This design was run with modified .lib files in place of the original ASAP7 PDK's. Gate delays, capacitances and power were changed (see the excerpt below), so these are not the results of the original ASAP7. The PDK's .lef, .gds and wire RC files are unchanged.

File: src/rtl/i2s_serializer_if.sv
// rtl/i2s_serializer_if.sv - sample source / DAC side signal bundle of the I2S serializer
interface i2s_serializer_if #(
   parameter int DATA_W = 24
);
   logic [DATA_W-1:0] l_data;
   logic [DATA_W-1:0] r_data;
   logic              load;
   logic              sclk;
   logic              lrclk;
   logic              sdout;

   // serializer side: takes samples, drives the strobe and the I2S lines
   modport master (
      input  l_data,
      input  r_data,
      output load,
      output sclk,
      output lrclk,
      output sdout
   );

   // source / DAC side
   modport slave (
      output l_data,
      output r_data,
      input  load,
      input  sclk,
      input  lrclk,
      input  sdout
   );
endinterface

File: src/rtl/i2s_serializer.sv
// rtl/i2s_serializer.sv - Philips I2S transmitter, 32-bit slots, clocks derived from MCLK
module i2s_serializer #(
   parameter int SCLK_HALF = 4,
   parameter int DATA_W    = 24
) (
   input  logic              clk,
   input  logic              reset,
   i2s_serializer_if.master  bus
);
   localparam int DW = $clog2(2 * SCLK_HALF);
   localparam int IW = (DATA_W > 1) ? $clog2(DATA_W) : 1;

   localparam logic [DW-1:0] D_LAST  = DW'(2 * SCLK_HALF - 1);
   localparam logic [DW-1:0] SCLK_HI = DW'(SCLK_HALF);
   localparam logic [5:0]    LAST_L  = 6'(DATA_W);
   localparam logic [5:0]    LAST_R  = 6'(32 + DATA_W);

   logic [DW-1:0]     d;
   logic [5:0]        b;
   logic [DATA_W-1:0] l_hold;
   logic [DATA_W-1:0] r_hold;

   logic [DW-1:0]     nd;
   logic [5:0]        nb;
   logic              wrap;
   logic              sd_n;

   // Next counter state; every output register is loaded from a function of
   // the next (d, b) so the registered outputs line up with the counters.
   always_comb begin
      nd   = '0;
      nb   = b;
      wrap = 1'b0;
      sd_n = 1'b0;
      if (d == D_LAST) begin
         nb   = b + 6'd1;
         wrap = (b == 6'd63);
      end else begin
         nd = d + DW'(1);
      end
      if (nb >= 6'd1 && nb <= LAST_L) begin
         sd_n = l_hold[IW'(LAST_L - nb)];
      end else if (nb >= 6'd33 && nb <= LAST_R) begin
         sd_n = r_hold[IW'(LAST_R - nb)];
      end
   end

   // Counters, sample capture at the frame boundary, and registered I2S outputs.
   // Pad bits and bit 0 of each slot are driven low; samples are sent unmodified.
   always_ff @(posedge clk or negedge reset) begin
      if (!reset) begin
         d         <= '0;
         b         <= '0;
         l_hold    <= '0;
         r_hold    <= '0;
         bus.sclk  <= 1'b0;
         bus.lrclk <= 1'b0;
         bus.sdout <= 1'b0;
         bus.load  <= 1'b0;
      end else begin
         d         <= nd;
         b         <= nb;
         bus.sclk  <= (nd >= SCLK_HI);
         bus.lrclk <= nb[5];
         bus.sdout <= sd_n;
         bus.load  <= (nd == '0) && (nb == 6'd63);
         if (wrap) begin
            l_hold <= bus.l_data;
            r_hold <= bus.r_data;
         end
      end
   end
endmodule

File: src/flat_wrapper.sv
// flat-port wrapper written by rule: the top's interface ports become plain ports
module i2s_serializer_flat 
#(
   parameter int SCLK_HALF = 4,
   parameter int DATA_W    = 24
)
  (clk, reset, bus_l_data, bus_r_data, bus_load, bus_sclk, bus_lrclk, bus_sdout);
  i2s_serializer_if #(.DATA_W(DATA_W)) bus_i ();
  input  logic clk;
  input  logic reset;
  input wire logic [$bits(bus_i.l_data)-1:0] bus_l_data;
  input wire logic [$bits(bus_i.r_data)-1:0] bus_r_data;
  output wire logic [$bits(bus_i.load)-1:0] bus_load;
  output wire logic [$bits(bus_i.sclk)-1:0] bus_sclk;
  output wire logic [$bits(bus_i.lrclk)-1:0] bus_lrclk;
  output wire logic [$bits(bus_i.sdout)-1:0] bus_sdout;
  assign bus_i.l_data = bus_l_data;
  assign bus_i.r_data = bus_r_data;
  assign bus_load = bus_i.load;
  assign bus_sclk = bus_i.sclk;
  assign bus_lrclk = bus_i.lrclk;
  assign bus_sdout = bus_i.sdout;
  i2s_serializer #(.SCLK_HALF(SCLK_HALF), .DATA_W(DATA_W)) u_core (.clk(clk), .reset(reset), .bus(bus_i));
endmodule
File: config.mk
export PLATFORM = asap7
export DESIGN_NAME = i2s_serializer_flat
export DESIGN_NICKNAME = d
export VERILOG_FILES = /design/src/rtl/i2s_serializer_if.sv /design/src/rtl/i2s_serializer.sv /design/src/flat_wrapper.sv
export SDC_FILE = /design/constraint.sdc
export NUM_CORES = 1
export LEC_CHECK = 0
export BUFFER_PORTS_ARGS = -buffer_cell BUFx4_ASAP7_75t_R
export CAP_MARGIN = 25
export CORE_AREA = 0.5 0.5 10.2 10.4
export CORNER = TC
export CTS_CLUSTER_SIZE = 8
export DETAILED_ROUTE_END_ITERATION = 8
export DIE_AREA = 0 0 10.7 10.9
export PLACE_DENSITY = 0.78
export SLEW_MARGIN = 0
export SYNTH_ARGS = -nofsm -noshare
export SYNTH_HDL_FRONTEND = slang
export SYNTH_SLANG_ARGS = --single-unit
export TC_NLDM_LIB_FILES = /design/modified/asap7sc7p5t_AO_RVT_TT_nldm_211120.lib /design/modified/asap7sc7p5t_INVBUF_RVT_TT_nldm_220122.lib /design/modified/asap7sc7p5t_OA_RVT_TT_nldm_211120.lib /design/modified/asap7sc7p5t_SIMPLE_RVT_TT_nldm_211120.lib /design/modified/asap7sc7p5t_SEQ_RVT_TT_nldm_220123.lib
File: constraint.sdc
# times in ps, capacitances in fF
create_clock -name clk -period 540 [get_ports clk]
set_clock_uncertainty 5 [all_clocks]
set_input_delay 0 -clock clk [delete_from_list [all_inputs] [get_ports clk]]
set_output_delay 0 -clock clk [all_outputs]
set_load 5 [all_outputs]
File: asap7_excerpts/config.mk
# From asap7/config.mk (excerpt)
# The design's config.mk overrides what is set with ?=.
export DONT_USE_CELLS          = *x1p*_ASAP7* *xp*_ASAP7*
export DONT_USE_CELLS          += SDF* ICG*
export IO_PLACER_H             ?= M4
export IO_PLACER_V             ?= M5
export PLACE_DENSITY ?= 0.60
export MIN_ROUTING_LAYER       ?= M2
export MIN_CLK_ROUTING_LAYER   ?= M4
export MAX_ROUTING_LAYER       ?= M7
File: asap7_excerpts/tech.lef
# From asap7/lef/asap7_tech_1x_201209.lef (excerpt)
LAYER M2
  TYPE ROUTING ;
  DIRECTION HORIZONTAL ;
  WIDTH 0.018 ;
  PITCH 0.045 0.036 ;
END M2
LAYER M3
  TYPE ROUTING ;
  DIRECTION VERTICAL ;
  PITCH 0.036 ;
  WIDTH 0.018 ;
END M3
LAYER M4
  TYPE ROUTING ;
  DIRECTION HORIZONTAL ;
  PITCH 0.048 ;
  WIDTH 0.024 ;
END M4
LAYER M5
  TYPE ROUTING ;
  DIRECTION VERTICAL ;
  PITCH 0.048 ;
  WIDTH 0.024 ;
END M5
LAYER M6
  TYPE ROUTING ;
  DIRECTION HORIZONTAL ;
  PITCH 0.064 ;
  WIDTH 0.032 ;
END M6
LAYER M7
  TYPE ROUTING ;
  DIRECTION VERTICAL ;
  PITCH 0.064 ;
  WIDTH 0.032 ;
  TYPE ROUTING ;
  DIRECTION VERTICAL ;
END M7
# From asap7/lef/asap7sc7p5t_28_R_1x_220121a.lef (excerpt)
SITE asap7sc7p5t
  CLASS CORE ;
  SIZE 0.054 BY 0.270 ;
END asap7sc7p5t
File: asap7_excerpts/setRC.tcl
# From asap7/setRC.tcl (excerpt)
# kohm/um and fF/um, for estimates until the routed wires are extracted.
set_layer_rc -layer M2 -resistance 4.62311E-02 -capacitance 1.84542E-01
set_layer_rc -layer M3 -resistance 3.63251E-02 -capacitance 1.53955E-01
set_layer_rc -layer M4 -resistance 2.03083E-02 -capacitance 1.89434E-01
set_layer_rc -layer M5 -resistance 1.93005E-02 -capacitance 1.71593E-01
set_layer_rc -layer M6 -resistance 1.18619E-02 -capacitance 1.76146E-01
set_layer_rc -layer M7 -resistance 1.25311E-02 -capacitance 1.47030E-01
set_wire_rc -signal -resistance 3.23151E-02 -capacitance 1.73323E-01
set_wire_rc -clock -resistance 5.13971E-02 -capacitance 1.44549E-01
File: asap7_excerpts/modified/cells.lib
/* Modified .lib (not the original ASAP7 values) */
/* An excerpt, not the whole library; the values are the modified ones that the flow read. It holds,
   for a selection of cell families, the type with the most total area after synthesis of the first
   run. It also covers part of the worst setup path after synthesis of the first run. Delay tables
   are given for some arcs of that path, cut to the rows and columns near its slews and loads.
   Further tables are examples, with their first few index points only. Units and nominal
   conditions, the same in each file, are given once. Everything else is left out. */
/* /design/modified/asap7sc7p5t_AO_RVT_TT_nldm_211120.lib (modified) */
library (asap7sc7p5t_AO_RVT_TT_nldm_211120) {
  delay_model : table_lookup;
  capacitive_load_unit (1,ff);
  leakage_power_unit : "1pW";
  time_unit : "1ps";
  voltage_unit : "1V";
  nom_voltage : 0.7;
  lu_table_template (delay_template_7x7_x1) {
    variable_1 : input_net_transition;
    variable_2 : total_output_net_capacitance;
  }
  power_lut_template (power_template_7x7_x1) {
    variable_1 : input_transition_time;
    variable_2 : total_output_net_capacitance;
  }
  cell (AO21x1_ASAP7_75t_R) {
    area : 0.08748;
    leakage_power () {
      value : 123.76;
    }
    pin (Y) {
      direction : output;
      function : "(A1 * A2) + (B)";
      max_capacitance : 46.08;
      timing () {
        related_pin : "A1";
        timing_sense : positive_unate;
        timing_type : combinational;
        cell_rise (delay_template_7x7_x1) {
          index_1 ("5, 10");
          index_2 ("0.72, 1.44");
          values ( \
            "15.6505, 18.7223", \
            "16.6904, 19.7607" \
          );
        }
      }
      internal_power () {
        related_pin : "B";
        when : "(!A1 * !A2)";
        rise_power (power_template_7x7_x1) {
          index_1 ("5, 10, 20");
          index_2 ("0.72, 1.44, 2.88");
          values ( \
            "0.135436, 0.140869, 0.145316", \
            "0.129862, 0.134988, 0.139599", \
            "0.1244, 0.12872, 0.134539" \
          );
        }
      }
    }
    pin (A1) {
      direction : input;
      capacitance : 0.639429;
      rise_capacitance : 0.639429;
      fall_capacitance : 0.629601;
    }
    pin (A2) {
      direction : input;
      capacitance : 0.655523;
      rise_capacitance : 0.655523;
      fall_capacitance : 0.655051;
    }
    pin (B) {
      direction : input;
      capacitance : 0.656348;
      rise_capacitance : 0.649186;
      fall_capacitance : 0.656348;
    }
  }
}
/* /design/modified/asap7sc7p5t_INVBUF_RVT_TT_nldm_220122.lib (modified) */
library (asap7sc7p5t_INVBUF_RVT_TT_nldm_211120) {
  lu_table_template (delay_template_7x7_x1) {
    variable_1 : input_net_transition;
    variable_2 : total_output_net_capacitance;
  }
  cell (BUFx2_ASAP7_75t_R) {
    area : 0.0729;
    leakage_power () {
      value : 115.962;
    }
    pin (Y) {
      direction : output;
      function : "A";
      max_capacitance : 92.16;
    }
    pin (A) {
      direction : input;
      capacitance : 0.59305;
      rise_capacitance : 0.59305;
      fall_capacitance : 0.592995;
    }
  }
  cell (BUFx3_ASAP7_75t_R) {
    area : 0.08748;
    pin (Y) {
      direction : output;
      function : "A";
      max_capacitance : 92.16;
      timing () {
        related_pin : "A";
        timing_sense : positive_unate;
        timing_type : combinational;
        cell_rise (delay_template_7x7_x1) {
          index_1 ("5, 10, 20, 40");
          index_2 ("1.44, 2.88, 5.76, 11.52");
          values ( \
            "24.0774, 27.8565, 34.484, 46.8491", \
            "26.8596, 30.6199, 37.2432, 49.6224", \
            "32.0269, 35.7498, 42.3288, 54.5751", \
            "40.2345, 44.0683, 50.7573, 63.158" \
          );
        }
      }
    }
    pin (A) {
      direction : input;
      capacitance : 0.698845;
      rise_capacitance : 0.698845;
      fall_capacitance : 0.698818;
    }
  }
  cell (INVx1_ASAP7_75t_R) {
    area : 0.04374;
    leakage_power () {
      value : 45.0197;
    }
    pin (Y) {
      direction : output;
      function : "!A";
      max_capacitance : 46.08;
      timing () {
        related_pin : "A";
        timing_sense : negative_unate;
        timing_type : combinational;
        cell_rise (delay_template_7x7_x1) {
          index_1 ("5, 10");
          index_2 ("0.72, 1.44");
          values ( \
            "8.01229, 11.4158", \
            "10.0913, 13.4744" \
          );
        }
      }
    }
    pin (A) {
      direction : input;
      capacitance : 0.886497;
      rise_capacitance : 0.886497;
      fall_capacitance : 0.886095;
    }
  }
}
/* /design/modified/asap7sc7p5t_OA_RVT_TT_nldm_211120.lib (modified) */
library (asap7sc7p5t_OA_RVT_TT_nldm_211120) {
  lu_table_template (delay_template_7x7_x1) {
    variable_1 : input_net_transition;
    variable_2 : total_output_net_capacitance;
  }
  cell (OA21x2_ASAP7_75t_R) {
    area : 0.10206;
    leakage_power () {
      value : 124.475;
    }
    pin (Y) {
      direction : output;
      function : "(A1 * B) + (A2 * B)";
      max_capacitance : 92.16;
      timing () {
        related_pin : "A2";
        timing_sense : positive_unate;
        timing_type : combinational;
        cell_rise (delay_template_7x7_x1) {
          index_1 ("40, 80");
          index_2 ("1.44, 2.88, 5.76");
          values ( \
            "44.7731, 50.2977, 59.7071", \
            "55.1572, 60.7238, 70.209" \
          );
        }
      }
    }
    pin (A1) {
      direction : input;
      capacitance : 0.682261;
      rise_capacitance : 0.672988;
      fall_capacitance : 0.682261;
    }
    pin (A2) {
      direction : input;
      capacitance : 0.719416;
      rise_capacitance : 0.718227;
      fall_capacitance : 0.719416;
    }
    pin (B) {
      direction : input;
      capacitance : 0.704364;
      rise_capacitance : 0.704364;
      fall_capacitance : 0.695087;
    }
  }
}
/* /design/modified/asap7sc7p5t_SIMPLE_RVT_TT_nldm_211120.lib (modified) */
library (asap7sc7p5t_SIMPLE_RVT_TT_nldm_211120) {
  lu_table_template (delay_template_7x7_x1) {
    variable_1 : input_net_transition;
    variable_2 : total_output_net_capacitance;
  }
  power_lut_template (power_template_7x7_x1) {
    variable_1 : input_transition_time;
    variable_2 : total_output_net_capacitance;
  }
  cell (AND2x2_ASAP7_75t_R) {
    area : 0.08748;
    leakage_power () {
      value : 100.357;
    }
    pin (Y) {
      direction : output;
      function : "(A * B)";
      max_capacitance : 92.16;
    }
    pin (A) {
      direction : input;
      capacitance : 0.492993;
      rise_capacitance : 0.492993;
      fall_capacitance : 0.479505;
    }
    pin (B) {
      direction : input;
      capacitance : 0.536848;
      rise_capacitance : 0.536546;
      fall_capacitance : 0.536848;
    }
  }
  cell (AND5x1_ASAP7_75t_R) {
    area : 0.11664;
    pin (Y) {
      direction : output;
      function : "(A * B * C * D * E)";
      max_capacitance : 368.64;
      timing () {
        related_pin : "E";
        timing_sense : positive_unate;
        timing_type : combinational;
        cell_rise (delay_template_7x7_x1) {
          index_1 ("10, 20, 40, 80");
          index_2 ("5.76, 11.52, 23.04");
          values ( \
            "63.4654, 87.7144, 134.757", \
            "65.1047, 89.3456, 136.379", \
            "67.7339, 91.9939, 139.036", \
            "71.9398, 96.2513, 143.344" \
          );
        }
      }
    }
    pin (A) {
      direction : input;
      capacitance : 0.525763;
      rise_capacitance : 0.523814;
      fall_capacitance : 0.525763;
    }
    pin (B) {
      direction : input;
      capacitance : 0.477015;
      rise_capacitance : 0.477015;
      fall_capacitance : 0.46612;
    }
    pin (C) {
      direction : input;
      capacitance : 0.476069;
      rise_capacitance : 0.476069;
      fall_capacitance : 0.463984;
    }
    pin (D) {
      direction : input;
      capacitance : 0.477536;
      rise_capacitance : 0.477536;
      fall_capacitance : 0.464372;
    }
    pin (E) {
      direction : input;
      capacitance : 0.515124;
      rise_capacitance : 0.515124;
      fall_capacitance : 0.500937;
    }
  }
  cell (NAND2x1_ASAP7_75t_R) {
    area : 0.08748;
    leakage_power () {
      value : 82.112;
    }
    pin (Y) {
      direction : output;
      function : "(!A) + (!B)";
      max_capacitance : 46.08;
      timing () {
        related_pin : "A";
        timing_sense : negative_unate;
        timing_type : combinational;
        cell_rise (delay_template_7x7_x1) {
          index_1 ("5, 10, 20");
          index_2 ("0.72, 1.44, 2.88");
          values ( \
            "11.2073, 14.4086, 20.6526", \
            "13.0599, 16.3663, 22.5895", \
            "17.0108, 20.2549, 26.5551" \
          );
        }
      }
    }
    pin (A) {
      direction : input;
      capacitance : 1.0793;
      rise_capacitance : 1.0793;
      fall_capacitance : 1.03983;
    }
    pin (B) {
      direction : input;
      capacitance : 1.07946;
      rise_capacitance : 1.07784;
      fall_capacitance : 1.07946;
    }
  }
  cell (NOR2x1_ASAP7_75t_R) {
    area : 0.08748;
    leakage_power () {
      value : 80.4215;
    }
    pin (Y) {
      direction : output;
      function : "(!A * !B)";
      max_capacitance : 46.08;
      timing () {
        related_pin : "B";
        timing_sense : negative_unate;
        timing_type : combinational;
        cell_rise (delay_template_7x7_x1) {
          index_1 ("20, 40");
          index_2 ("0.72, 1.44, 2.88");
          values ( \
            "17.5574, 22.63, 30.9209", \
            "22.4161, 29.1919, 39.8407" \
          );
        }
      }
      internal_power () {
        related_pin : "B";
        rise_power (power_template_7x7_x1) {
          index_1 ("5, 10");
          index_2 ("0.72, 1.44, 2.88");
          values ( \
            "0.260012, 0.265108, 0.26877", \
            "0.251769, 0.25961, 0.261785" \
          );
        }
      }
    }
    pin (A) {
      direction : input;
      capacitance : 1.42193;
      rise_capacitance : 1.36852;
      fall_capacitance : 1.42193;
    }
    pin (B) {
      direction : input;
      capacitance : 1.4444;
      rise_capacitance : 1.4444;
      fall_capacitance : 1.44089;
    }
  }
  cell (OR4x1_ASAP7_75t_R) {
    area : 0.10206;
    leakage_power () {
      value : 71.0615;
    }
    pin (Y) {
      direction : output;
      function : "(A) + (B) + (C) + (D)";
      max_capacitance : 46.08;
      timing () {
        related_pin : "C";
        timing_sense : positive_unate;
        timing_type : combinational;
        cell_fall (delay_template_7x7_x1) {
          index_1 ("10, 20, 40");
          index_2 ("0.72, 1.44");
          values ( \
            "40.7243, 45.2021", \
            "42.9481, 47.4426", \
            "47.1922, 51.6723" \
          );
        }
      }
    }
    pin (A) {
      direction : input;
      capacitance : 0.572328;
      rise_capacitance : 0.572328;
      fall_capacitance : 0.568798;
    }
    pin (B) {
      direction : input;
      capacitance : 0.529781;
      rise_capacitance : 0.519431;
      fall_capacitance : 0.529781;
    }
    pin (C) {
      direction : input;
      capacitance : 0.525866;
      rise_capacitance : 0.515548;
      fall_capacitance : 0.525866;
    }
    pin (D) {
      direction : input;
      capacitance : 0.544543;
      rise_capacitance : 0.5326;
      fall_capacitance : 0.544543;
    }
  }
  cell (TIEHIx1_ASAP7_75t_R) {
    area : 0.04374;
    leakage_power () {
      value : 1.13111;
    }
    pin (H) {
      direction : output;
      function : "1";
    }
  }
  cell (XNOR2x2_ASAP7_75t_R) {
    area : 0.16038;
    leakage_power () {
      value : 272.018;
    }
    pin (Y) {
      direction : output;
      function : "(A * B) + (!A * !B)";
      max_capacitance : 92.16;
      timing () {
        related_pin : "A";
        timing_sense : positive_unate;
        timing_type : combinational;
        when : "B";
        cell_rise (delay_template_7x7_x1) {
          index_1 ("5, 10");
          index_2 ("1.44, 2.88, 5.76");
          values ( \
            "36.4209, 42.5674, 53.123", \
            "38.3412, 44.4869, 55.0446" \
          );
        }
      }
    }
    pin (A) {
      direction : input;
      capacitance : 1.06019;
      rise_capacitance : 1.05555;
      fall_capacitance : 1.06019;
    }
    pin (B) {
      direction : input;
      capacitance : 1.02498;
      rise_capacitance : 1.02498;
      fall_capacitance : 0.910989;
    }
  }
}
/* /design/modified/asap7sc7p5t_SEQ_RVT_TT_nldm_220123.lib (modified) */
library (asap7sc7p5t_SEQ_RVT_TT_nldm_220123) {
  lu_table_template (delay_template_7x7) {
    variable_1 : input_net_transition;
    variable_2 : total_output_net_capacitance;
  }
  power_lut_template (passive_power_template_7x1) {
    variable_1 : input_transition_time;
  }
  cell (DFFASRHQNx1_ASAP7_75t_R) {
    area : 0.37908;
    leakage_power () {
      value : 297.212;
    }
    pin (QN) {
      direction : output;
      function : "IQN";
      max_capacitance : 46.08;
      timing () {
        related_pin : "CLK";
        timing_sense : non_unate;
        timing_type : rising_edge;
        cell_fall (delay_template_7x7) {
          index_1 ("5, 10");
          index_2 ("1.44, 2.88, 5.76");
          values ( \
            "65.109, 75.282, 90.3227", \
            "67.0408, 77.2188, 92.2594" \
          );
        }
      }
    }
    pin (CLK) {
      direction : input;
      capacitance : 0.564737;
      rise_capacitance : 0.564737;
      fall_capacitance : 0.562537;
      internal_power () {
        when : "(!D * !RESETN * !SETN * !QN)";
        rise_power (passive_power_template_7x1) {
          index_1 ("5, 10");
          values ( \
            "0.307066, 0.303724" \
          );
        }
      }
    }
    pin (D) {
      direction : input;
      capacitance : 0.685248;
      rise_capacitance : 0.685248;
      fall_capacitance : 0.681681;
    }
    pin (RESETN) {
      direction : input;
      capacitance : 0.902544;
      rise_capacitance : 0.902544;
      fall_capacitance : 0.899535;
    }
    pin (SETN) {
      direction : input;
      capacitance : 1.31693;
      rise_capacitance : 1.31423;
      fall_capacitance : 1.31693;
    }
    ff (IQN,IQNN) {
      clear : "!SETN";
      clocked_on : "CLK";
      next_state : "!D";
      preset : "!RESETN";
    }
  }
}
Results with the modified .lib:
Word level (Yosys, flattened, before mapping):

Index checks and enable logic that the tools add are counted.

* flip-flop bits (word level): 61
* bits of input ports: 50

* add/sub/neg operators: 4
* magnitude comparators: 7
* equality and inequality tests: 3
* muxes and demuxes: 9
* reductions and logical operators: 4

Operators by type and width (count)
* 6-bit == test, second input constant: 2
* 5-bit by 6-bit < comparator with 1-bit output, second input constant: 2
* 1-bit binary-select mux with 5-bit select: 2
* 5-bit subtractor, first input constant: 2
* 6-bit by 1-bit adder with 6-bit output, second input constant: 1
* 6-bit by 1-bit greater-or-equal comparator with 1-bit output, second input constant: 1
* 6-bit greater-or-equal comparator, second input constant: 1
* 6-bit by 5-bit less-or-equal comparator with 1-bit output, second input constant: 1
* 6-bit less-or-equal comparator, second input constant: 1
* 6-bit two-way mux: 1
* 1-bit two-way mux: 5
* 3-bit by 1-bit adder with 3-bit output, second input constant: 1
* 3-bit == test, second input constant: 1
* 3-bit greater-or-equal comparator, second input constant: 1
* 1-bit logical AND: 3
* 3-bit logical NOT: 1
* 3-bit two-way mux: 1

Longest topological paths before layout:

Gate-level depths: netlist of the first run.

* depth after elaboration: 7
* gate-level depth with buffers: 10
* gate-level depth less buffers: 7

Worst setup path before layout of the first run:

OpenSTA, ideal clock, no wires.

* path kind: register -> register
* start point: reg u_core.d[0]
* end point: reg u_core.l_hold[0]
* library setup time: 27.0 ps
* arrival: 430.7 ps
* data required time: 508.0 ps
* slack: 77.3 ps
* stages on the path, launching flop included: 9
* clock period less this slack: 462.7 ps
* path through: DFFASRHQNx1 -> BUFx4f -> OR4x1 -> BUFx2 -> NOR2x1 -> AND5x1 -> BUFx3 -> BUFx3 -> OA21x2

* word-level cells in the longest chain between the ends: 2

RTL lines
* start: declaration: line i2s_serializer.sv:18 `logic [DW-1:0] d;`
* start signal: assignment: line i2s_serializer.sv:61 `d <= nd;`
* 3-bit == test: line i2s_serializer.sv:35 `if (d == D_LAST) begin`
* 1-bit two-way mux: line i2s_serializer.sv:35
* end signal: assignment: line i2s_serializer.sv:68 `l_hold <= bus.l_data;`
* end: declaration: line i2s_serializer.sv:20 `logic [DATA_W-1:0] l_hold;`

No other way between the ends.
A chain may end at the register's enable or synchronous reset.

Worst setup path after layout of the first run:

* start point: reg u_core.d[0]
* end point: reg u_core.r_hold[3]

* word-level cells in the longest chain between the ends: 2

RTL lines
* 3-bit == test: line i2s_serializer.sv:35
* 1-bit two-way mux: line i2s_serializer.sv:35
* end signal: assignment: line i2s_serializer.sv:69 `r_hold <= bus.r_data;`
* end: declaration: line i2s_serializer.sv:21 `logic [DATA_W-1:0] r_hold;`

No other way between the ends.

Cells and area after synthesis of the first run, for the excerpt's cell types:

Instances and area
* DFFASRHQNx1: count 59, area 22.366 um^2
* AO21x1: count 60, area 5.249 um^2
* NOR2x1: count 37, area 3.237 um^2
* AND2x2: count 23, area 2.012 um^2
* NAND2x1: count 17, area 1.487 um^2
* XNOR2x2: count 9, area 1.443 um^2
* OA21x2: count 14, area 1.429 um^2
* BUFx2: count 18, area 1.312 um^2
* INVx1: count 25, area 1.094 um^2
* BUFx3: count 8, area 0.700 um^2
* OR4x1: count 5, area 0.510 um^2
* AND5x1: count 4, area 0.467 um^2
* TIEHIx1: count 1, area 0.044 um^2
* types not in the excerpt (20): count 79, area 10.133 um^2
* total: count 359, area 51.482 um^2

Cell delays on the worst setup path before layout of the first run:

OpenSTA, ideal clock, no wires.

* path kind: register -> register
* launch clock arrival: 0.0 ps

Arcs
* DFFASRHQNx1: pins CLK -> QN, edges rise -> fall, input transition 0.0 ps, fanout 2, load 1.80 fF, cell delay 65.7 ps
* BUFx4f: pins A -> Y, edges fall -> fall, input transition 34.0 ps, fanout 6, load 7.62 fF, cell delay 50.3 ps
* OR4x1: pins C -> Y, edges fall -> fall, input transition 28.2 ps, fanout 1, load 0.59 fF, cell delay 43.9 ps
* BUFx2: pins A -> Y, edges fall -> fall, input transition 14.7 ps, fanout 8, load 5.93 fF, cell delay 47.8 ps
* NOR2x1: pins B -> Y, edges fall -> rise, input transition 38.1 ps, fanout 2, load 1.54 fF, cell delay 29.3 ps
* AND5x1: pins E -> Y, edges rise -> rise, input transition 36.2 ps, fanout 1, load 0.70 fF, cell delay 45.9 ps
* BUFx3: pins A -> Y, edges rise -> rise, input transition 18.4 ps, fanout 9, load 5.70 fF, cell delay 41.4 ps
* BUFx3: pins A -> Y, edges rise -> rise, input transition 32.8 ps, fanout 10, load 11.35 fF, cell delay 59.7 ps
* OA21x2: pins A2 -> Y, edges rise -> rise, input transition 58.6 ps, fanout 1, load 0.69 fF, cell delay 46.7 ps

* arrival: 430.7 ps
* data required time: 508.0 ps
* slack: 77.3 ps

Results with the modified .lib:
==> flow_summary.toml, run 1 <==
[status]
status = "finished, final reports clean"

[place]
placedInstanceArea_sq_um = 60.3
place_inst = 522
place.gp.congestion = 0.583
io_buffers = 53
hpwl_um = 731

[setup_path]
cp_max_fo = 25
worst-setup-path-type = "reg -> reg"
start_kind = "flip-flop"
cp.arrival_ps = 592
cp.required_ps = 621
reg2regPathDepth = 7
end_kind = "flip-flop"

[synth]
syn_area_sq_um = 51.5
yosysWarningCount = 1
yosysMostFrequentCell = "AO21x1"
yosysTopAreaCellShare_pct = 43.4
synth_ff_type = "DFFASRHQNx1"
synth_common_cells = "AO21x1, DFFASRHQNx1, NOR2x1"
syn_inst = 359
avgSynthCellArea_sq_um = 0.143
yosys-top-cells-area = "DFFASRHQNx1, AO21x1, NOR2x1"
async_reset_ff_share_pct = 100
ys_seq_area_share_pct = 43.4
synth_cell_types = 33
yosysTopAreaCell = "DFFASRHQNx1"
ys_seq_elements = 59

[clock_network]
cts_max_level = 3
path_clk_slew_ps = 53
cts_inserted_buffers = 9
cts_setup_buffers = 0
postCtsHoldBufs = 109
clockBufferDepth = 2
cts_tree = "done"
clock_latency_ps = 107
cts-root-buf = "BUFx2"
clock-sinks = 59

[drt]
viasPerCell = 6.38
firstDrtPassIters = 4
drt_iter0_markers = 89
num_vias = 4498
drc = 0
dr_wl_m4_um = 99
wirelength_mm = 1.21
wl_m3_um = 675
drtAntennaViolNets = 0
wl_m2_um = 414
drt-wirelength-per-cell_um = 1.72

[floorplanning]
fp-row-count = 36
die_w_um = 10.7
coreArea_sq_um = 93.4
dieArea_sq_um = 117
initial_utilization_pct = 55.1
io_pins = 54
die_y_um = 10.9

[layout]
fin_area_sq_um = 73.8
area_delta_synth_final_pct = 43.3
fill_cells = 437
multi_input_area_sq_um = 25.6
nets = 680
regArea_sq_um = 22.4
finalNonFillerCells = 705
drive_above_1_share_pct = 50.1
diodes = 0

[sta]
fmax_mhz = 1960
post-route-period-util_pct = 94.5
slew_viol_final = 0
setup-tns-final_ps = 0
final.min_clock_period_ps = 511
setup_violations = 0
maxSlewHeadroom_pct = 56.4
rsz0062_at_grt = "false"
tightestPinTransition_ps = 139
hold_viol_final = 0

[power]
leakagePower_nw = 62.0
power.density_nw_per_um2 = 2800
peakVddDrop_mv = 1.47

[global_routing]
grt_max_degree = 57
first_global_vias = 4064
grt_pass1_wl_mm = 1.86
grtUsageTotal_pct = 12.4
grt-ovfl-total = 0

[min_path]
min_path_cells = 5
hp-class = "in -> reg"

[flow_run]
max-cap-violations = 0
[path summary, 6_finish.rpt]
path	from	end	slack [ps]
worst min register to register	u_core.l_hold[16]	u_core.l_hold[16]	75
max in group asynchronous	reset	u_core.r_hold[7]	452
worst min-delay path	bus_r_data[17]	u_core.r_hold[17]	5
min in group asynchronous	reset	u_core.r_hold[21]	9
worst max-delay path	u_core.d[0]	u_core.r_hold[3]	29
worst max register to register	u_core.d[0]	u_core.r_hold[3]	29
[layout by cell type (no fill, tap or decap), types with 3 or more instances in the layout]
cell,Yosys,routed
BUFx4,0,53
OAI22x1,3,3
AND2x2,23,23
OA21x2,14,14
TIEHIx1,1,59
AOI221x1,3,3
AOI21x1,7,7
NOR2x1,37,37
INVx1,25,25
BUFx3,8,7
AO211x2,3,3
OR3x1,4,4
AO221x1,10,10
XNOR2x2,9,9
OA211x2,10,10
AND3x1,17,17
OR2x2,5,5
BUFx2,18,178
NAND2x1,17,17
AND5x1,4,4
OR4x1,5,5
AO222x2,3,3
AND4x1,3,3
AO21x1,60,60
DFFASRHQNx1,59,59
[where the power goes]
part / internal, mW / total, mW / switching, mW
Combinational: 0.0273 / 0.0401 / 0.0127
Clock: 0.0329 / 0.0855 / 0.0526
Sequential: 0.0812 / 0.0812 / 0
Total: 0.141 / 0.207 / 0.0653
[worst max-delay path, stage by stage (launching register included)]
cell         delay (ps)
DFFASRHQNx1         119
OR4x1                84
NOR2x1               37
AND5x1               59
BUFx3                88
AND2x2               41
BUFx2                29
AO21x1               16
[per-layer routing]
layer  global-route usage, %  share of wire [%]
M2                      28.4                 34
M7                         0                  0
M6                         0                  0
M4                      2.77                8.2
M3                      26.5                 56
M5                      2.33                2.0
[through the flow]
step / setup WS [ps] / power [mW] / util (%) / hold slack [ps]
floorplan: 77.3 / 0.0881 / - / -28.7
global placement: 54.3 / 0.104 / 64.6 / 39.1
detailed placement: 47.3 / 0.104 / 64.6 / 39.2
CTS: 34.8 / 0.199 / 74.3 / -68.1
global route: 15.8 / 0.213 / 79.0 / -0.0447
finish: 29.5 / 0.207 / 79.0 / 4.91
[cell type report]
cell class	count	area share [%]
inverters	25	1.48
clock inverters	3	0.257
flip-flops and latches	59	30.3
repair buffers	231	25.8
clock buffers	11	1.15
well taps	72	2.85
tie cells	59	3.50
multi-input cells	245	34.7
[cells by family after synthesis]
kind of cell           Yosys count  share of synthesized area [%]
flip-flops                      59                           43.4
other                            1                         0.0850
AND/OR/NAND/NOR                116                           20.6
XOR/XNOR                        11                           3.46
AO/OA/AOI/OAI                  118                           25.7
buffers and inverters           54                           6.77
[state kept, by name, summed over array words and instances (netlist names)]
| name | count |
|---|---|
| u_core.b | 5 |
| u_core.bus.load | 1 |
| u_core.bus.lrclk | 1 |
| u_core.bus.sclk | 1 |
| u_core.bus.sdout | 1 |
| u_core.d | 2 |
| u_core.l_hold | 24 |
| u_core.r_hold | 24 |
Note: power is estimated with default switching activity, not from simulation.
==> run 2, diff against run 1 <==
--- a/config.mk
+++ b/config.mk
@@ -5,14 +5,18 @@
 export SDC_FILE = /design/constraint.sdc
 export NUM_CORES = 1
 export LEC_CHECK = 0
+export ABC_AREA = 1
 export BUFFER_PORTS_ARGS = -buffer_cell BUFx4_ASAP7_75t_R
 export CAP_MARGIN = 25
-export CORE_AREA = 0.5 0.5 10.2 10.4
+export CELL_PAD_IN_SITES_DETAIL_PLACEMENT = 0
+export CELL_PAD_IN_SITES_GLOBAL_PLACEMENT = 1
+export CORE_AREA = 0.5 0.5 11 11.2
 export CORNER = TC
 export CTS_CLUSTER_SIZE = 8
 export DETAILED_ROUTE_END_ITERATION = 8
-export DIE_AREA = 0 0 10.7 10.9
-export PLACE_DENSITY = 0.78
+export DIE_AREA = 0 0 11.5 11.7
+export PLACE_DENSITY_LB_ADDON = 0.1
+export RECOVER_POWER = 50
 export SLEW_MARGIN = 0
 export SYNTH_ARGS = -nofsm -noshare
 export SYNTH_HDL_FRONTEND = slang
Results with the modified .lib:
==> run 2 against run 1 <==
  * The flow now finishes with violations (max-slew violations)
  * Sequential cell count unchanged
  * Sequential share of layout area shrank 0.12 points
  * Critical path depth up 4
  * Worst hold slack gained 10 ps
  * Final cell count rose by 5.1%
  * Area after synthesis shrank 4.3%
==> flow_summary.toml, run 2 <==
[drt]
num_vias = 4235
viasPerCell = 5.72
drtAntennaViolNets = 0
drt_iter0_markers = 48
drc = 0
wirelength_mm = 1.08
drt-wirelength-per-cell_um = 1.46
firstDrtPassIters = 3

[synth]
async_reset_ff_share_pct = 100
synth_common_cells = "AO21x1, DFFASRHQNx1, NAND2x1"
synth_cell_types = 28
yosysTopAreaCell = "DFFASRHQNx1"
yosysMostFrequentCell = "AO21x1"
synth_ff_type = "DFFASRHQNx1"
ys_seq_area_share_pct = 45.4
avgSynthCellArea_sq_um = 0.139
yosys-top-cells-area = "DFFASRHQNx1, AO21x1, NAND2x1"
syn_area_sq_um = 49.3
ys_seq_elements = 59
yosysWarningCount = 1
syn_inst = 354
yosysTopAreaCellShare_pct = 45.4

[power]
switchingPower_mw = 0.0654
power.density_nw_per_um2 = 2910
switching_share_pct = 30.4
p_seq_share_pct = 37.7
peakVddDrop_mv = 1.59
p_int_mw = 0.150
leakagePower_nw = 60.4
pwr-share-clk_pct = 42.7
pwr-share-comb_pct = 19.6

[setup_path]
rrSetupSlack_ps = 50
cp_max_fo = 13
worst_r2r_startpoint = "u_core.d[0]"
reg2regPathDepth = 11
r2r-end = "u_core.bus.sdout"
cp.arrival_ps = 575
cp.required_ps = 625
start_kind = "flip-flop"
end_kind = "flip-flop"
worst-setup-path-type = "reg -> reg"

[layout]
area_delta_synth_final_pct = 50.4
nets = 709
reg.largest.list = "u_core.l_hold: 24 flops, u_core.r_hold: 24 flops, u_core.b: 5 flops"
layout_common_cells = "BUFx2, AO21x1, DFFASRHQNx1, TIEHIx1, BUFx4"
diodes = 0
final_common_cell = "BUFx2"
drive_above_1_share_pct = 44.6
finalNonFillerCells = 741
finalCoreUtilization_pct = 67.5

[sta]
tightestPinTransition_ps = 382
final.min_clock_period_ps = 490
post-route-period-util_pct = 90.8
setup_violations = 0
fmax_mhz = 2040
hold_viol_final = 0
rsz0062_at_grt = "false"
maxSlewHeadroom_pct = -19.5
setup-tns-final_ps = 0
hold_ws_ps = 15.3
slew_viol_final = 46

[floorplanning]
io_pins = 54
initial_utilization_pct = 44.9
dieArea_sq_um = 135
fp-row-count = 39
die_w_um = 11.5
coreArea_sq_um = 110
die_y_um = 11.7

[clock_network]
path_clk_slew_ps = 53
clock-sinks = 59
clock_latency_ps = 109
cts_max_level = 3
cts_tree = "done"
cts-root-buf = "BUFx2"
cts_resized = 0
clockBufferDepth = 2
cts_inserted_buffers = 9

[global_routing]
grt_max_degree = 47
grtUsageTotal_pct = 9.58
grt-ovfl-total = 0
grt_pass1_wl_mm = 1.66
first_global_vias = 3788

[min_path]
min_to = "u_core.r_hold[1]"
hold_path.startpoint = "bus_r_data[1]"
min_path_cells = 6
hp-class = "in -> reg"

[place]
hpwl_um = 664
place.gp.congestion = 0.574
place_inst = 538
io_buffers = 53

[flow_run]
max-cap-violations = 0

[status]
status = "complete, but fails checks"
failed_checks = "max-slew violations"
==> run 2: cell types whose count changed after synthesis, moves of 10 or more <==
cell     change
AND2x2      -15
AO21x1      +27
NAND2x1     +33
OA211x2     -10
OA21x2      -14
OAI21x1     +13
==> run 2: power groups by stage <==
stage / sequential [mW] / clock [mW] / combinational (mW)
global placement: 0.0846 / 0 / 0.0199
floorplan: 0.0846 / 0 / 0.00356
CTS: 0.0812 / 0.0928 / 0.0314
global route: 0.0812 / 0.0967 / 0.0440
detailed placement: 0.0846 / 0 / 0.0199
finish: 0.0812 / 0.0918 / 0.0423
==> run 2: critical path: stages, from the launching register on <==
cell and delay (ps):
DFFASRHQNx1 105, NOR2x2 51, NAND2x2 23, NAND2x2 52, AOI21x1 54, BUFx6f 63
AO21x1 25, AO21x1 23, NAND3x1 17, NAND2x1 12, AO21x2 26, NAND2x2 11
==> run 2: per-layer routing <==
| layer | share of wire [%] | routed length (um) | track usage, % |
|---|---|---|---|
| M2 | 38 | 409 | 21.3 |
| M3 | 54 | 582 | 20.3 |
| M4 | 5.9 | 64 | 2.62 |
| M5 | 2.5 | 27 | 2.60 |
| M6 | 0 | 0 | 0 |
| M7 | 0 | 0 | 0 |
==> run 2: cells by family (layout without fill, tap and decap cells) <==
logic type                count (synthesis)  in the layout  share of synthesized area [%]
AOI/OAI and AO/OA                       116            116                           22.7
xor gates and xnor gates                  2              2                          0.651
buffers and inverters                    43            294                           5.65
DFF                                      59             59                           45.4
other                                     1             59                         0.0888
and+or+nand+nor                         133            133                           25.5
==> run 2: how the worst max path moves through the flow <==
stage / end / startpoint / slack [ps] / cells past startpoint
after floorplan: u_core.bus.sdout / u_core.d[0] / 116 / 12
after global placement: u_core.bus.sdout / u_core.d[0] / 79 / 11
after detailed placement: u_core.bus.sdout / u_core.d[0] / 61 / 11
after CTS: u_core.bus.sdout / u_core.d[0] / 48 / 11
after global routing: u_core.bus.sdout / u_core.d[0] / 29 / 11
final: u_core.bus.sdout / u_core.d[0] / 50 / 11
==> run 2: what timing repair did <==
action | CTS | global route
setup buffers | 0 | 0
hold buffers | 111 | 77
hold endpoints to repair | 93 | 93
==> run 2: layout make-up <==
type / count / area, sq um
Sequential cell: 59 / 22.4
Timing Repair Buffer: 253 / 20.4
Fill cell: 600 / 35.7
Tie cell: 59 / 2.58
Clock inverter: 2 / 0.131
Tap cell: 78 / 2.27
Multi-Input combinational cell: 251 / 24.1
Inverter: 26 / 1.18
Clock buffer: 13 / 1.04
==> run 2: through the flow <==
step	instance area [sq um]	power, mW	setup WS [ps]
2_1_floorplan	51.8	0.0881	116
3_3_place_gp	59.1	0.104	79.5
3_5_place_dp	59.2	0.104	61.0
4_1_cts	68.5	0.205	48.2
5_1_grt	74.1	0.222	28.9
6_report	74.1	0.215	49.8
==> run 3, diff against run 2 <==
--- a/config.mk
+++ b/config.mk
@@ -5,16 +5,15 @@
 export SDC_FILE = /design/constraint.sdc
 export NUM_CORES = 1
 export LEC_CHECK = 0
-export ABC_AREA = 1
 export BUFFER_PORTS_ARGS = -buffer_cell BUFx4_ASAP7_75t_R
 export CAP_MARGIN = 25
 export CELL_PAD_IN_SITES_DETAIL_PLACEMENT = 0
 export CELL_PAD_IN_SITES_GLOBAL_PLACEMENT = 1
-export CORE_AREA = 0.5 0.5 11 11.2
+export CORE_AREA = 0.5 0.5 11.1 11.3
 export CORNER = TC
 export CTS_CLUSTER_SIZE = 8
 export DETAILED_ROUTE_END_ITERATION = 8
-export DIE_AREA = 0 0 11.5 11.7
+export DIE_AREA = 0 0 11.6 11.8
 export PLACE_DENSITY_LB_ADDON = 0.1
 export RECOVER_POWER = 50
 export SLEW_MARGIN = 0
Results with the modified .lib:
==> run 3 against run 2 <==
  * The run ends with max-slew violations, negative setup slack unresolved
  * Via count up 5.7%
  * Sequential cell count unchanged
  * Cell area up 1.2%
  * Final cell count down 2.0%
  * Register-to-register slack worse by 62 ps
  * Worst setup slack worse by 62 ps
  * Sequential share of layout area down 0.35 points
  * Sequential power about the same
  * Die area up 1.7%
  * Fmax down 11%
  * Power down 0.41%
  * Routed wire length up 7.9%
==> flow_summary.toml, run 3 (same netlist as run 1, synthesis figures left out) <==
[power]
power.density_nw_per_um2 = 2860
switching_share_pct = 32.5
pwr-share-clk_pct = 43.0
p_int_mw = 0.145
switchingPower_mw = 0.0697
peakVddDrop_mv = 1.55
power_mw = 0.214
p_seq_share_pct = 37.9
leakagePower_nw = 62.9
pwr-share-comb_pct = 19.1

[place]
post-place-ws_ps = 46.8
io_buffers = 53
place_inst = 529
place.gp.congestion = 0.561
hpwl_um = 740
placedInstanceArea_sq_um = 60.6

[clock_network]
cts-root-buf = "BUFx2"
cts_tree = "done"
clock_latency_ps = 110
path_clk_slew_ps = 58
cts_inserted_buffers = 9
cts_setup_buffers = 0
clock-sinks = 59
clockBufferDepth = 2
cts_max_level = 3

[sta]
maxSlewHeadroom_pct = -1.18
fmax_mhz = 1810
hold_viol_final = 0
setup_violations = 15
slew_viol_final = 41
tightestPinTransition_ps = 324
setup_ws_ps = -12.1
rsz0062_at_grt = "false"
final.min_clock_period_ps = 552
post-route-period-util_pct = 102

[drt]
wirelength_mm = 1.17
viasPerCell = 6.16
num_vias = 4475
drtAntennaViolNets = 0
firstDrtPassIters = 4
drt_iter0_markers = 143
drt-wirelength-per-cell_um = 1.61
drc = 0

[global_routing]
grtUsageTotal_pct = 10.3
grt-ovfl-total = 0
grt_max_degree = 67
grt_pass1_wl_mm = 1.80
first_global_vias = 4000

[layout]
drive_above_1_share_pct = 51.2
fin_area_sq_um = 75.0
finalNonFillerCells = 726
diodes = 0
nets = 693
finalCoreUtilization_pct = 67.6
fill_cells = 578
reg.largest.list = "u_core.l_hold: 24 flops, u_core.r_hold: 24 flops, u_core.b: 5 flops"
layout_common_cells = "BUFx2, AO21x1, DFFASRHQNx1, TIEHIx1, BUFx4"
area_delta_synth_final_pct = 45.6
final_common_cell = "BUFx2"

[status]
status = "complete, but fails checks"
failed_checks = "max-slew violations, negative setup slack"

[setup_path]
cp.required_ps = 644
slowest_delay_ps = 119
rrSetupSlack_ps = -12
cp.arrival_ps = 656
end_kind = "flip-flop"
worst-setup-path-type = "reg -> reg"
reg2regPathDepth = 7
crit_path_cell_trace = "OR4x1 -> NOR2x1 -> AND5x1 -> BUFx24 -> NOR2x1 -> AO21x1 -> BUFx2"
critPathCapture = "u_core.r_hold[5]"
worst_r2r_startpoint = "u_core.d[0]"
cp_max_fo = 66
critPathSlowestCell = "DFFASRHQNx1"
crit_path_frequent_cell = "NOR2x1"
r2r-end = "u_core.r_hold[5]"
crit_start = "u_core.d[0]"
start_kind = "flip-flop"

[floorplanning]
die_w_um = 11.6
fp-row-count = 39
initial_utilization_pct = 46.4
dieArea_sq_um = 137
coreArea_sq_um = 111
io_pins = 54
die_y_um = 11.8

[flow_run]
max-cap-violations = 0

[min_path]
hp-class = "in -> reg"
## run 3: cell count changes in the layout (fill, tap and decap cells not counted), moves of 9 or more
cell	change
NAND2x1	-33
AO21x1	-27
AND2x2	+15
OA21x2	+14
OAI21x1	-13
OA211x2	+10
NAND2x2	-9
XNOR2x2	+9
## run 3: critical path, delay by kind of cell (launching register included)
family | cells | cell delay (ps)
flip-flops | 1 | 119
buffers and inverters | 2 | 90
AO/OA/AOI/OAI | 1 | 30
AND/OR/NAND/NOR | 4 | 234
## run 3: metrics by stage
step	TNS (ps)	hold slack, ps
after detailed placement	0	39.3
after CTS	0	-74.9
after floorplan	0	-28.7
final	-74.7	15.2
after global placement	0	39.0
after global routing	0	8.88
## run 3: layout make-up
class | instances | area [sq um] | area share, %
multi-input cells | 245 | 25.6 | 34.1
flip-flops and latches | 59 | 22.4 | 29.8
tie cells | 59 | 2.58 | 3.44
clock inverters | 5 | 0.335 | 0.447
inverters | 25 | 1.09 | 1.46
clock buffers | 11 | 0.846 | 1.13
well taps | 78 | 2.27 | 3.03
repair buffers | 244 | 19.9 | 26.5
## run 3: worst min path at each step
stage          slack (ps)  cells past startpoint            from                end
3_3_place_gp           39                      2  bus_r_data[12]  u_core.r_hold[12]
3_5_place_dp           39                      2  bus_r_data[11]  u_core.r_hold[11]
5_1_grt                 9                      5  bus_r_data[21]  u_core.r_hold[21]
4_1_cts               -75                      3  bus_r_data[19]  u_core.r_hold[19]
2_1_floorplan         -29                      0           reset        u_core.b[0]
6_report               15                      6   bus_r_data[3]   u_core.r_hold[3]
## run 3: repair_timing
item / CTS / global route
hold buffers: 112 / 69
endpoints found under the hold margin: 88 / 45
endpoints found under the setup margin: 0 / 0
## run 3: routing by layer
layer / up-vias / routed length [um] / GRT usage (%)
M2: 2436 / 448 / 23.7
M1: 1757 / - / -
M7: - / 0 / 0
M6: 0 / 0 / 0
M3: 246 / 605 / 21.4
M5: 0 / 27 / 3.09
M4: 36 / 88 / 2.27
## run 3: power groups by stage
stage / combinational, mW / clock, mW / sequential [mW]
final: 0.0410 / 0.0921 / 0.0812
after global placement: 0.0197 / 0 / 0.0846
after detailed placement: 0.0198 / 0 / 0.0846
after global routing: 0.0427 / 0.0974 / 0.0812
after floorplan: 0.00356 / 0 / 0.0846
after CTS: 0.0319 / 0.0929 / 0.0812
